**src/rtl/out_chn_fsm.sv**
```systemverilog
// out_chn_fsm: YakiRouter output channel; pops routed packets from the port FIFO and re-serialises them.
// Define OUT_CHN_PARITY_EN to append a trailing XOR parity byte to every packet.
module out_chn_fsm #(
    parameter int data_size       = 8,
    parameter int pkt_length_bits = 5,
    parameter int pkt_addr_bits   = data_size - pkt_length_bits,
    parameter int port_addr       = 0
) (
    input  logic                 i_clk,
    input  logic                 i_rstn,
    input  logic                 i_ch_en,
    input  logic                 i_fifo_empty,
    input  logic [data_size-1:0] i_fifo_data,
    output logic                 o_fifo_rd_en,
    input  logic                 i_ready,
    output logic                 o_valid,
    output logic [data_size-1:0] o_data_out,
    input  logic                 i_clr_errors,
    output logic                 o_error,
    output logic                 o_busy,
    output logic                 o_pkt_done
);
`ifdef OUT_CHN_PARITY_EN
    typedef enum logic [1:0] {IDLE, PAYLOAD, PARITY, DROP} state_t;
    logic [data_size-1:0] acc_q, acc_d;
`else
    typedef enum logic [1:0] {IDLE, PAYLOAD, DROP} state_t;
`endif
    localparam logic [pkt_length_bits-1:0] ONE = pkt_length_bits'(1);
    state_t state_q, state_d;
    logic [pkt_length_bits-1:0] cnt_q, cnt_d;
    logic [data_size-1:0] data_q, data_d, load_data;
    logic valid_q, valid_d, last_q, last_d, err_q, err_d, done_q, done_d;
    logic slot_free, hdr_zero, hdr_ok, load, load_last, err_set;
    logic [pkt_addr_bits-1:0] hdr_addr;
    logic [pkt_length_bits-1:0] hdr_len;

    assign hdr_addr  = i_fifo_data[data_size-1:pkt_length_bits];
    assign hdr_len   = i_fifo_data[pkt_length_bits-1:0];
    assign hdr_zero  = hdr_len == '0;
    assign hdr_ok    = hdr_addr == pkt_addr_bits'(port_addr) && !hdr_zero;
    assign slot_free = !valid_q || i_ready;

    always_comb begin
        state_d      = state_q;
        cnt_d        = cnt_q;
        o_fifo_rd_en = 1'b0;
        load         = 1'b0;
        load_last    = 1'b0;
        load_data    = i_fifo_data;
        err_set      = 1'b0;
`ifdef OUT_CHN_PARITY_EN
        acc_d        = acc_q;
`endif
        case (state_q)
            IDLE: if (i_ch_en && !i_fifo_empty) begin
                if (hdr_zero) begin
                    o_fifo_rd_en = 1'b1;
                    err_set      = 1'b1;
                end else if (!hdr_ok) begin
                    o_fifo_rd_en = 1'b1;
                    err_set      = 1'b1;
                    cnt_d        = hdr_len;
                    state_d      = DROP;
                end else if (slot_free) begin
                    o_fifo_rd_en = 1'b1;
                    load         = 1'b1;
                    cnt_d        = hdr_len;
                    state_d      = PAYLOAD;
`ifdef OUT_CHN_PARITY_EN
                    acc_d        = i_fifo_data;
`endif
                end
            end
            PAYLOAD: if (slot_free && !i_fifo_empty) begin
                o_fifo_rd_en = 1'b1;
                load         = 1'b1;
                cnt_d        = cnt_q - ONE;
`ifdef OUT_CHN_PARITY_EN
                acc_d        = acc_q ^ i_fifo_data;
                state_d      = cnt_q == ONE ? PARITY : PAYLOAD;
`else
                load_last    = cnt_q == ONE;
                state_d      = cnt_q == ONE ? IDLE : PAYLOAD;
`endif
            end
`ifdef OUT_CHN_PARITY_EN
            PARITY: if (slot_free) begin
                load      = 1'b1;
                load_last = 1'b1;
                load_data = acc_q;
                state_d   = IDLE;
            end
`endif
            DROP: if (!i_fifo_empty) begin
                o_fifo_rd_en = 1'b1;
                cnt_d        = cnt_q - ONE;
                state_d      = cnt_q == ONE ? IDLE : DROP;
            end
            default: state_d = IDLE;
        endcase
        // the output register only changes when its slot is free, so a stalled byte stays put
        valid_d = load || (valid_q && !i_ready);
        data_d  = load ? load_data : data_q;
        last_d  = load ? load_last : last_q;
        err_d   = err_set || (err_q && !i_clr_errors);
        done_d  = valid_q && i_ready && last_q;
    end

    always_ff @(posedge i_clk or negedge i_rstn) begin
        if (!i_rstn) begin
            state_q <= IDLE;
            cnt_q   <= '0;
            data_q  <= '0;
            valid_q <= 1'b0;
            last_q  <= 1'b0;
            err_q   <= 1'b0;
            done_q  <= 1'b0;
`ifdef OUT_CHN_PARITY_EN
            acc_q   <= '0;
`endif
        end else begin
            state_q <= state_d;
            cnt_q   <= cnt_d;
            data_q  <= data_d;
            valid_q <= valid_d;
            last_q  <= last_d;
            err_q   <= err_d;
            done_q  <= done_d;
`ifdef OUT_CHN_PARITY_EN
            acc_q   <= acc_d;
`endif
        end
    end

    assign o_valid    = valid_q;
    assign o_data_out = data_q;
    assign o_error    = err_q;
    assign o_pkt_done = done_q;
    assign o_busy     = state_q != IDLE || valid_q;
endmodule

```
**config.mk**
```make
export PLATFORM = ihp-sg13g2
export DESIGN_NAME = out_chn_fsm
export DESIGN_NICKNAME = d
export VERILOG_FILES = /design/src/rtl/out_chn_fsm.sv
export SDC_FILE = /design/constraint.sdc
export NUM_CORES = 1
export LEC_CHECK = 0
export ABC_AREA = 1
export BUFFER_PORTS_ARGS = -buffer_cell sg13g2_buf_2
export CAP_MARGIN = 20
export CORE_MARGIN = 20
export CORE_UTILIZATION = 40
export CTS_BUF_LIST = sg13g2_buf_16
export CTS_CLUSTER_DIAMETER = 50
export CTS_CLUSTER_SIZE = 6
export DETAILED_ROUTE_END_ITERATION = 12
export PLACE_DENSITY_LB_ADDON = 0.2
export SYNTH_ARGS = -nofsm -noshare
export SYNTH_HDL_FRONTEND = slang
export SYNTH_SLANG_ARGS = --single-unit
```
**constraint.sdc**
```tcl
create_clock -name i_clk -period 0.84 [get_ports i_clk]
set_input_delay 0.084 -clock i_clk [delete_from_list [all_inputs] [get_ports i_clk]]
set_output_delay 0.084 -clock i_clk [all_outputs]
set_load 0.02 [all_outputs]
```
==> results of run 1 <==
## cell type report
cell class,instances,area share
Multi-Input combinational cell,98,0.313
Sequential cell,19,0.321
Clock buffer,5,0.0778
Inverter,20,0.0436
Timing Repair Buffer,78,0.239
Clock inverter,3,0.00560
## state kept, by name (all words and copies together) (netlist names)
name / flops
o_data_out: 8
last_q: 1
o_error: 1
cnt_q: 5
o_pkt_done: 1
state_q: 2
o_valid: 1
## routing by layer
metal   share of wire  track usage
Metal2           0.58        0.155
Metal3           0.38       0.0753
Metal4          0.043            0
Metal5              0            0
## repair_timing
item | 4_1_cts | 5_1_grt
gates resized for setup | 16 | 11
setup endpoints to repair | 16 | 19
pin swaps | 8 | 5
hold buffers | 0 | 0
cloned | 0 | 0
setup buffers | 9 | 6
## worst max path at each step
stage,from,end,slack [ns],cells after the start
global placement,state_q[1]$_DFFE_PN0P_,o_data_out[3]$_DFFE_PN0P_,-0.07,8
global route,state_q[1]$_DFFE_PN0P_,o_data_out[3]$_DFFE_PN0P_,-0.17,8
floorplan,state_q[0]$_DFFE_PN0P_,o_data_out[5]$_DFFE_PN0P_,-0.06,8
finish,state_q[1]$_DFFE_PN0P_,o_data_out[2]$_DFFE_PN0P_,-0.09,8
CTS,o_valid$_DFF_PN0_,o_fifo_rd_en,-0.06,7
detailed placement,state_q[1]$_DFFE_PN0P_,o_data_out[1]$_DFFE_PN0P_,-0.1,8
## cells by family after synthesis
group	count (synthesis)
simple gates	76
compound gates	22
buf+inv	21
flops	19
## synth_stat cells, drive strengths merged
cell,instances,area [µm²]
and3,1,12.7
nand2b,1,9.07
a21oi,7,63.5
nand3,16,145
inv,20,111
a21o,1,12.7
nand4,1,10.9
nor2,13,105
o21ai,14,127
dfrbpq,19,931
nand2,41,312
nor3,3,34.5
buf,1,23.6
## power groups by stage
stage                     sequential (mW)  clock [mW]  combinational, mW
after floorplan                      2.01           0              0.699
after detailed placement             1.88           0               1.50
after global placement               1.87           0               1.46
after global routing                 1.92        1.25               1.92
final                                1.89        1.19               1.73
after CTS                            1.89        1.20               1.63
## layout by cell type, fill, tap and decap left out, drive strengths merged
master  instances
nand4           1
and3            1
nand2b          1
nand2          41
a21oi           7
nor3            3
o21ai          14
buf            83
dfrbpq         19
nand3          16
inv            23
a21o            1
nor2           13
==> impl_metrics.py, run 1 <==
metrics = {
    "setup_path": {
        "required_ns": 0.85,
        "crit_family": "simple AND/OR/NAND/NOR gates",
        "cp_max_fo": 8,
        "reg2reg_depth": 8,
        "crit_arrival_ns": 0.94,
        "path_cells": "inv_4 -> nand2_2 -> nor2_2 -> nand4_1 -> nand2_2 -> buf_8 -> nor2_1 -> a21oi_1",
        "crit_buf_inv": 2,
        "cp_slowest_cell": "dfrbpq_2",
        "timing.critical_path.mode_cell": "nand2_2",
        "start_kind": "flip-flop",
        "rrSetupSlack_ns": -0.09,
        "r2r-end": "o_data_out[2]$_DFFE_PN0P_",
        "cpPeakStageDelay_ns": 0.19,
        "r2r-start": "state_q[1]$_DFFE_PN0P_",
        "crit_type": "reg -> reg",
        "end_kind": "flip-flop",
    },
    "drt": {
        "routedWlPerCell_um": 20.3,
        "routed_wl_um": 4530,
        "wl_metal3_um": 1700,
        "drc_errors": 0,
        "final_antenna_net_count": 0,
        "vias": 1168,
        "vias_per_cell": 5.24,
        "wl_metal2_um": 2630,
        "wl_metal4_um": 193,
        "dr.first_iter.drc_count": 57,
        "firstDrtPassIters": 4,
    },
    "synthesis": {
        "synth_xor_xnor_area_share": 0,
        "ys_seq_elements": 19,
        "syn_area_per_cell_um2": 13.8,
        "synth_nets": 152,
        "synth-simple-area-share": 0.332,
        "synth_comb_area_leader": "simple AND/OR/NAND/NOR gates",
        "yosysSeqAreaShare": 0.490,
        "yosys_warnings": 1,
        "syn-cell-area_um2": 1900,
        "synth.mux.area_fraction": 0,
        "synth-compound-area-share": 0.107,
        "netlist_instances": 138,
        "ys_types": 17,
    },
    "final_layout": {
        "syn_to_final_growth_pct": 53.6,
        "multi_input_area_um2": 913,
        "post-route-util": 0.661,
        "final_area_um2": 2920,
        "nets": 236,
        "fillCellCount": 224,
        "antenna_cells": 0,
        "finalNonFillerCells": 223,
        "final-seq-area_um2": 936,
        "final_layout_size_suffix_gt1_frac": 0.350,
    },
    "global_routing": {
        "grt_pass1_wl_um": 7240,
        "grt_pass1_vias": 1190,
        "grt_overflow": 0,
        "grt_usage": 0.0549,
        "antenna_found_initial": 0,
        "grt_start_max_net_pins": 9,
    },
    "pwr": {
        "switchingPower_mw": 1.42,
        "vdd_drop_max_mv": 8.99,
        "switching_share": 0.295,
        "pwr-share-clk": 0.248,
        "p_comb_frac": 0.360,
        "p_total_mw": 4.82,
        "pwr-share-seq": 0.392,
        "p_leak_nw": 116,
        "power_density_nw_per_um2": 1650,
        "p_int_mw": 3.39,
    },
    "clocking": {
        "h-tree-depth": 2,
        "cts_tree": "done",
        "cts.path.max_buffers": 2,
        "clk_pin_slew_ns": 0.02,
        "cts_sinks": 19,
        "cts-root-buf": "buf_16",
        "numCtsBuffers": 5,
        "clk_latency_ns": 0.13,
    },
    "floorplan": {
        "initial_utilization": 0.430,
        "die_area_um2": 11900,
        "taps": 0,
        "die_h_um": 109,
        "coreArea_um2": 4410,
        "num_rows": 17,
        "die_w_um": 109,
        "io_pins": 27,
    },
    "sta": {
        "finalSetupTns_ns": -1.14,
        "final_hold_viol_count": 0,
        "worst_slew_pin_slew_ns": 0.154,
        "setup-violations-final": 17,
        "fin_skew_ns": 0.00220,
        "fmax_ghz": 1.07,
        "min_period_over_period": 1.11,
        "drv_fanout": 0,
        "slew_viol_final": 0,
        "setup_ws_ns": -0.0941,
        "rsz0062_at_grt": "yes",
        "holdWs_ns": 0.124,
        "maxSlewHeadroom": 0.939,
        "timing.final.crit_period_ns": 0.934,
    },
    "place": {
        "place_area_um2": 2480,
        "io_buffers": 26,
        "pre_cts_slack_ns": -0.0974,
        "dpl.cell_count": 203,
        "hpwl_um": 3390,
        "gp_congestion": 0.548,
    },
    "min_path": {
        "hold_path_end": "o_pkt_done$_DFF_PN0_",
        "hold_path_depth": 2,
        "worstHoldStart": "i_ready",
        "hold_path_class": "in -> reg",
    },
    "status": {
        "status": "finished with violations",
        "violations": "negative setup slack",
    },
    "run": {
        "drv_cap": 0,
    },
}
Power figures use the tool's default switching activity.
==> run 2: changes to the inputs <==
- CORE_UTILIZATION: 40 -> 45
==> run 2 against run 1 <==
Against the previous run:
- the run still ends with negative setup slack unresolved
- setup slack worse by 0.047 ns
- count of clock-buffer cells in the layout did not move
- via count up 5.8%
- routed wire length grew 5.4%
- critical path depth fell by 1
- core utilization rose by 10 points
==> impl_metrics.py, run 2 (synthesis gave the netlist of run 1 again) <==
metrics = {
    "sta": {
        "final_hold_viol_count": 0,
        "maxSlewHeadroom": 0.907,
        "fmax_ghz": 1.02,
        "timing.final.crit_period_ns": 0.981,
        "worst_slew_pin_slew_ns": 0.233,
        "rsz0062_at_grt": "yes",
        "drv_fanout": 0,
        "slew_viol_final": 0,
        "setup-violations-final": 16,
        "min_period_over_period": 1.17,
        "holdWs_ns": 0.130,
        "setup_ws_ns": -0.141,
        "finalSetupTns_ns": -1.37,
        "fin_skew_ns": 0.00163,
    },
    "setup_path": {
        "crit_type": "reg -> out",
        "cp_max_fo": 3,
        "crit_arrival_ns": 0.90,
        "start_kind": "flip-flop",
        "required_ns": 0.76,
        "rrSetupSlack_ns": -0.12,
        "end_kind": "primary output",
    },
    "final_layout": {
        "largest_reg_flops": 8,
        "nets": 237,
        "final_layout_size_suffix_gt1_frac": 0.406,
        "syn_to_final_growth_pct": 56.2,
        "finalNonFillerCells": 224,
        "antenna_cells": 0,
        "fillCellCount": 171,
        "mostFrequentLayoutCells": "40 x buf_1, 34 x buf_2, 22 x nand2_1, 19 x nand2_2, 18 x inv_1",
        "mostFrequentLayoutCell": "buf_1",
    },
    "place": {
        "hpwl_um": 3100,
        "io_buffers": 26,
        "pre_cts_slack_ns": -0.0879,
        "gp_congestion": 0.492,
        "dpl.cell_count": 205,
    },
    "drt": {
        "firstDrtPassIters": 4,
        "final_antenna_net_count": 0,
        "vias_per_cell": 5.52,
        "drc_errors": 0,
        "vias": 1236,
        "wl_metal3_um": 1830,
        "routed_wl_um": 4770,
        "routed.top_layer": "Metal4",
        "wl_metal2_um": 2790,
        "dr.first_iter.drc_count": 68,
        "wl_metal4_um": 147,
        "routedWlPerCell_um": 21.3,
    },
    "floorplan": {
        "die_h_um": 105,
        "coreArea_um2": 3890,
        "die_area_um2": 11000,
        "initial_utilization": 0.488,
        "io_pins": 27,
        "die_w_um": 105,
        "taps": 0,
        "num_rows": 16,
    },
    "clocking": {
        "clk_pin_slew_ns": 0.02,
        "cts.path.max_buffers": 2,
        "cts_sinks": 19,
        "h-tree-depth": 2,
        "cts-root-buf": "buf_16",
        "cts_tree": "done",
        "clk_latency_ns": 0.13,
        "numCtsBuffers": 5,
        "hold_buffers": 0,
    },
    "global_routing": {
        "antenna_found_initial": 0,
        "grt_overflow": 0,
        "grt_pass1_vias": 1156,
        "grt_usage": 0.0595,
        "grt_pass1_wl_um": 7080,
        "grt_start_max_net_pins": 9,
    },
    "pwr": {
        "p_total_mw": 4.92,
        "power_density_nw_per_um2": 1660,
        "vdd_drop_max_mv": 34.1,
        "p_leak_nw": 83.0,
    },
    "status": {
        "violations": "negative setup slack",
        "status": "finished with violations",
    },
    "min_path": {
        "hold_path_class": "in -> reg",
    },
    "run": {
        "drv_cap": 0,
    },
}
[run 2: stage by stage]
stage           util  cell area (µm²)
2_1_floorplan      -             1920
3_3_place_gp   0.638             2480
3_5_place_dp   0.638             2480
4_1_cts        0.733             2850
5_1_grt        0.762             2960
6_report       0.762             2960
[run 2: area by class of cell]
type	instances	area, µm²	area share
multi-input combinational	98	954	0.322
clock inverter	3	16.3	0.00551
inverter	20	122	0.0410
clock buffer	5	227	0.0765
timing repair buffer	79	708	0.239
sequential	19	938	0.316
[run 2: power by group]
group | switching (mW) | internal [mW]
clock | 0.317 | 0.876
combinational | 1.01 | 0.789
sequential | 0.163 | 1.76
[run 2: per-layer routing]
metal | up-vias | GRT usage
Metal4 | 0 | 0
Metal5 | - | 0
Metal1 | 633 | -
Metal2 | 566 | 0.168
Metal3 | 37 | 0.0820
[run 2: worst max-delay path, stage by stage, from the launching register on]
cell and delay, ns:
dfrbpq_2 0.18, inv_2 0.03, nor2_2 0.11, nand3_1 0.13, buf_2 0.12, nand2_2 0.04, nand2_2 0.06, buf_8 0.09
[run 2: what timing repair did]
| item | 4_1_cts | 5_1_grt |
|---|---|---|
| setup endpoints to repair | 17 | 17 |
| endpoints found under the hold margin | 0 | 0 |
| setup buffers | 5 | 6 |
| resized for setup | 24 | 15 |
| pin swaps | 8 | 3 |
[run 2: worst paths after layout]
| check | start | end | cells past startpoint |
|---|---|---|---|
| worst max-delay path | o_valid$_DFF_PN0_ | o_fifo_rd_en | 7 |
| worst min-delay path | i_ready | o_pkt_done$_DFF_PN0_ | 2 |
| worst max register to register | o_valid$_DFF_PN0_ | cnt_q[1]$_DFFE_PN0P_ | 8 |
| worst min register to register | o_data_out[7]$_DFFE_PN0P_ | o_data_out[7]$_DFFE_PN0P_ | 2 |
| max in group asynchronous | i_rstn | o_data_out[4]$_DFFE_PN0P_ | 2 |
| min in group asynchronous | i_rstn | o_data_out[3]$_DFFE_PN0P_ | 1 |
==> run 3: changes to the inputs <==
- CORE_MARGIN: 20 -> default
==> run 3 against run 2 <==
Against the previous run:
- highest routed layer unchanged
- sequential power hardly changed
- critical endpoint is now cnt_q[0]$_DFFE_PN0P_
- routed wire length is 7.3% lower
- count of clock-buffer cells in the layout stayed put
- combinational power is 2% lower
- core utilization is 0.093 points lower
- global-route usage is 0.48 points higher
- power is 1.1% lower
- the flow still finishes with violations (negative setup slack)
- first-iteration DRC count is 2.9% lower
- largest power group unchanged
==> impl_metrics.py, run 3 (synthesis gave the netlist of run 1 again) <==
metrics = {
    "place": {
        "hpwl_um": 3220,
        "dpl.cell_count": 205,
        "pre_cts_slack_ns": -0.0960,
        "gp_congestion": 0.455,
        "io_buffers": 26,
    },
    "setup_path": {
        "required_ns": 0.86,
        "end_kind": "flip-flop",
        "reg2reg_depth": 8,
        "start_kind": "flip-flop",
        "cp_max_fo": 6,
        "crit_type": "reg -> reg",
        "crit_arrival_ns": 0.96,
    },
    "sta": {
        "maxSlewHeadroom": 0.938,
        "setup-violations-final": 16,
        "fmax_ghz": 1.06,
        "min_period_over_period": 1.13,
        "worst_slew_pin_slew_ns": 0.156,
        "timing.final.crit_period_ns": 0.946,
        "final_hold_viol_count": 0,
        "finalSetupTns_ns": -1.29,
        "drv_fanout": 0,
        "slew_viol_final": 0,
        "setup_ws_ns": -0.106,
        "fin_skew_ns": 0.00141,
        "rsz0062_at_grt": "yes",
    },
    "status": {
        "violations": "negative setup slack",
        "status": "finished with violations",
    },
    "min_path": {
        "hold_path_depth": 2,
        "hold_path_class": "in -> reg",
    },
    "clocking": {
        "clk_pin_slew_ns": 0.02,
        "h-tree-depth": 2,
        "cts_sinks": 19,
        "numCtsBuffers": 5,
        "clk_latency_ns": 0.13,
        "cts.path.max_buffers": 2,
        "cts-root-buf": "buf_16",
        "hold_buffers": 0,
        "cts_tree": "done",
    },
    "final_layout": {
        "post-route-util": 0.761,
        "antenna_cells": 0,
        "mostFrequentLayoutCells": "42 x buf_1, 35 x buf_2, 23 x nand2_2, 18 x nand2_1, 17 x inv_1",
        "syn_to_final_growth_pct": 56.0,
        "fillCellCount": 164,
        "finalNonFillerCells": 226,
        "final_layout_size_suffix_gt1_frac": 0.398,
        "nets": 239,
        "final-seq-area_um2": 936,
        "mostFrequentLayoutCell": "buf_1",
        "multi_input_area_um2": 943,
        "largest_reg_flops": 8,
    },
    "drt": {
        "routedWlPerCell_um": 19.6,
        "firstDrtPassIters": 4,
        "dr.first_iter.drc_count": 66,
        "routed_wl_um": 4420,
        "vias_per_cell": 5.22,
        "final_antenna_net_count": 0,
        "drc_errors": 0,
        "wl_metal4_um": 140,
        "wl_metal2_um": 2470,
        "vias": 1179,
        "wl_metal3_um": 1810,
    },
    "run": {
        "drv_cap": 0,
    },
    "global_routing": {
        "grt_pass1_wl_um": 6770,
        "antenna_found_initial": 0,
        "grt_busiest_layer": "Metal2",
        "grt_overflow": 0,
        "use_metal4": 0,
        "gr-usage-metal3": 0.0916,
        "grtUsagemetal2": 0.176,
        "grt_start_max_net_pins": 9,
        "grt_pass1_vias": 1144,
        "grt_usage": 0.0643,
    },
    "floorplan": {
        "io_pins": 27,
        "die_area_um2": 9990,
        "taps": 0,
        "coreArea_um2": 3890,
        "num_rows": 16,
        "initial_utilization": 0.488,
        "die_h_um": 99.9,
        "die_w_um": 99.9,
    },
    "pwr": {
        "pwr-share-clk": 0.246,
        "p_leak_nw": 85.2,
        "p_int_mw": 3.40,
        "p_comb_frac": 0.363,
        "pwr-share-seq": 0.391,
        "power_density_nw_per_um2": 1640,
        "p_total_mw": 4.86,
        "switchingPower_mw": 1.46,
        "vdd_drop_max_mv": 10.7,
        "switching_share": 0.300,
    },
}
-- run 3: final cells by class --
| cell class | count | share of cell area |
|---|---|---|
| multi-input cells | 98 | 0.319 |
| flip-flops and latches | 19 | 0.316 |
| repair buffers | 81 | 0.239 |
| clock buffers | 5 | 0.0766 |
| inverters | 20 | 0.0441 |
| clock inverters | 3 | 0.00551 |
-- run 3: metal layers --
metal   up-vias  share of wire
Metal1      636              -
Metal2      512           0.56
Metal3       31           0.41
Metal4        0          0.032
Metal5        -              0
-- run 3: stage by stage --
step	cell area, µm²	hold WS, ns
finish	2960	0.126
global route	2960	0.117
CTS	2800	0.117
detailed placement	2470	0.263
global placement	2470	0.260
floorplan	1920	0.177
-- run 3: worst max-delay path: stages, from the launching register on --
cell and delay, ns:
dfrbpq_2 0.18, inv_2 0.03, nor2_2 0.10, nand3_1 0.11
nand3_1 0.06, buf_4 0.11, nand2_2 0.12, nand2_2 0.06
nand2_1 0.04
-- run 3: repair_timing --
item,CTS,global route
endpoints found under the setup margin,17,19
pin swaps,6,9
setup buffers,5,9
resized for setup,12,26
-- run 3: worst paths after layout --
check                                    from                         to  slack [ns]
max in group asynchronous              i_rstn  o_data_out[2]$_DFFE_PN0P_        0.47
hold / removal                        i_ready       o_pkt_done$_DFF_PN0_        0.13
setup / recovery            o_valid$_DFF_PN0_       cnt_q[0]$_DFFE_PN0P_       -0.11
hold reg to reg            last_q$_DFFE_PN0P_       o_pkt_done$_DFF_PN0_        0.28
setup reg to reg            o_valid$_DFF_PN0_       cnt_q[0]$_DFFE_PN0P_       -0.11
min in group asynchronous              i_rstn  o_data_out[4]$_DFFE_PN0P_        0.18
-- run 3: power groups by stage --
stage	Sequential (mW)	Combinational [mW]	Clock, mW
4_1_cts	1.88	1.50	1.21
3_3_place_gp	1.88	1.37	0
2_1_floorplan	2.01	0.699	0
5_1_grt	1.93	1.94	1.25
6_report	1.90	1.76	1.20
3_5_place_dp	1.88	1.40	0
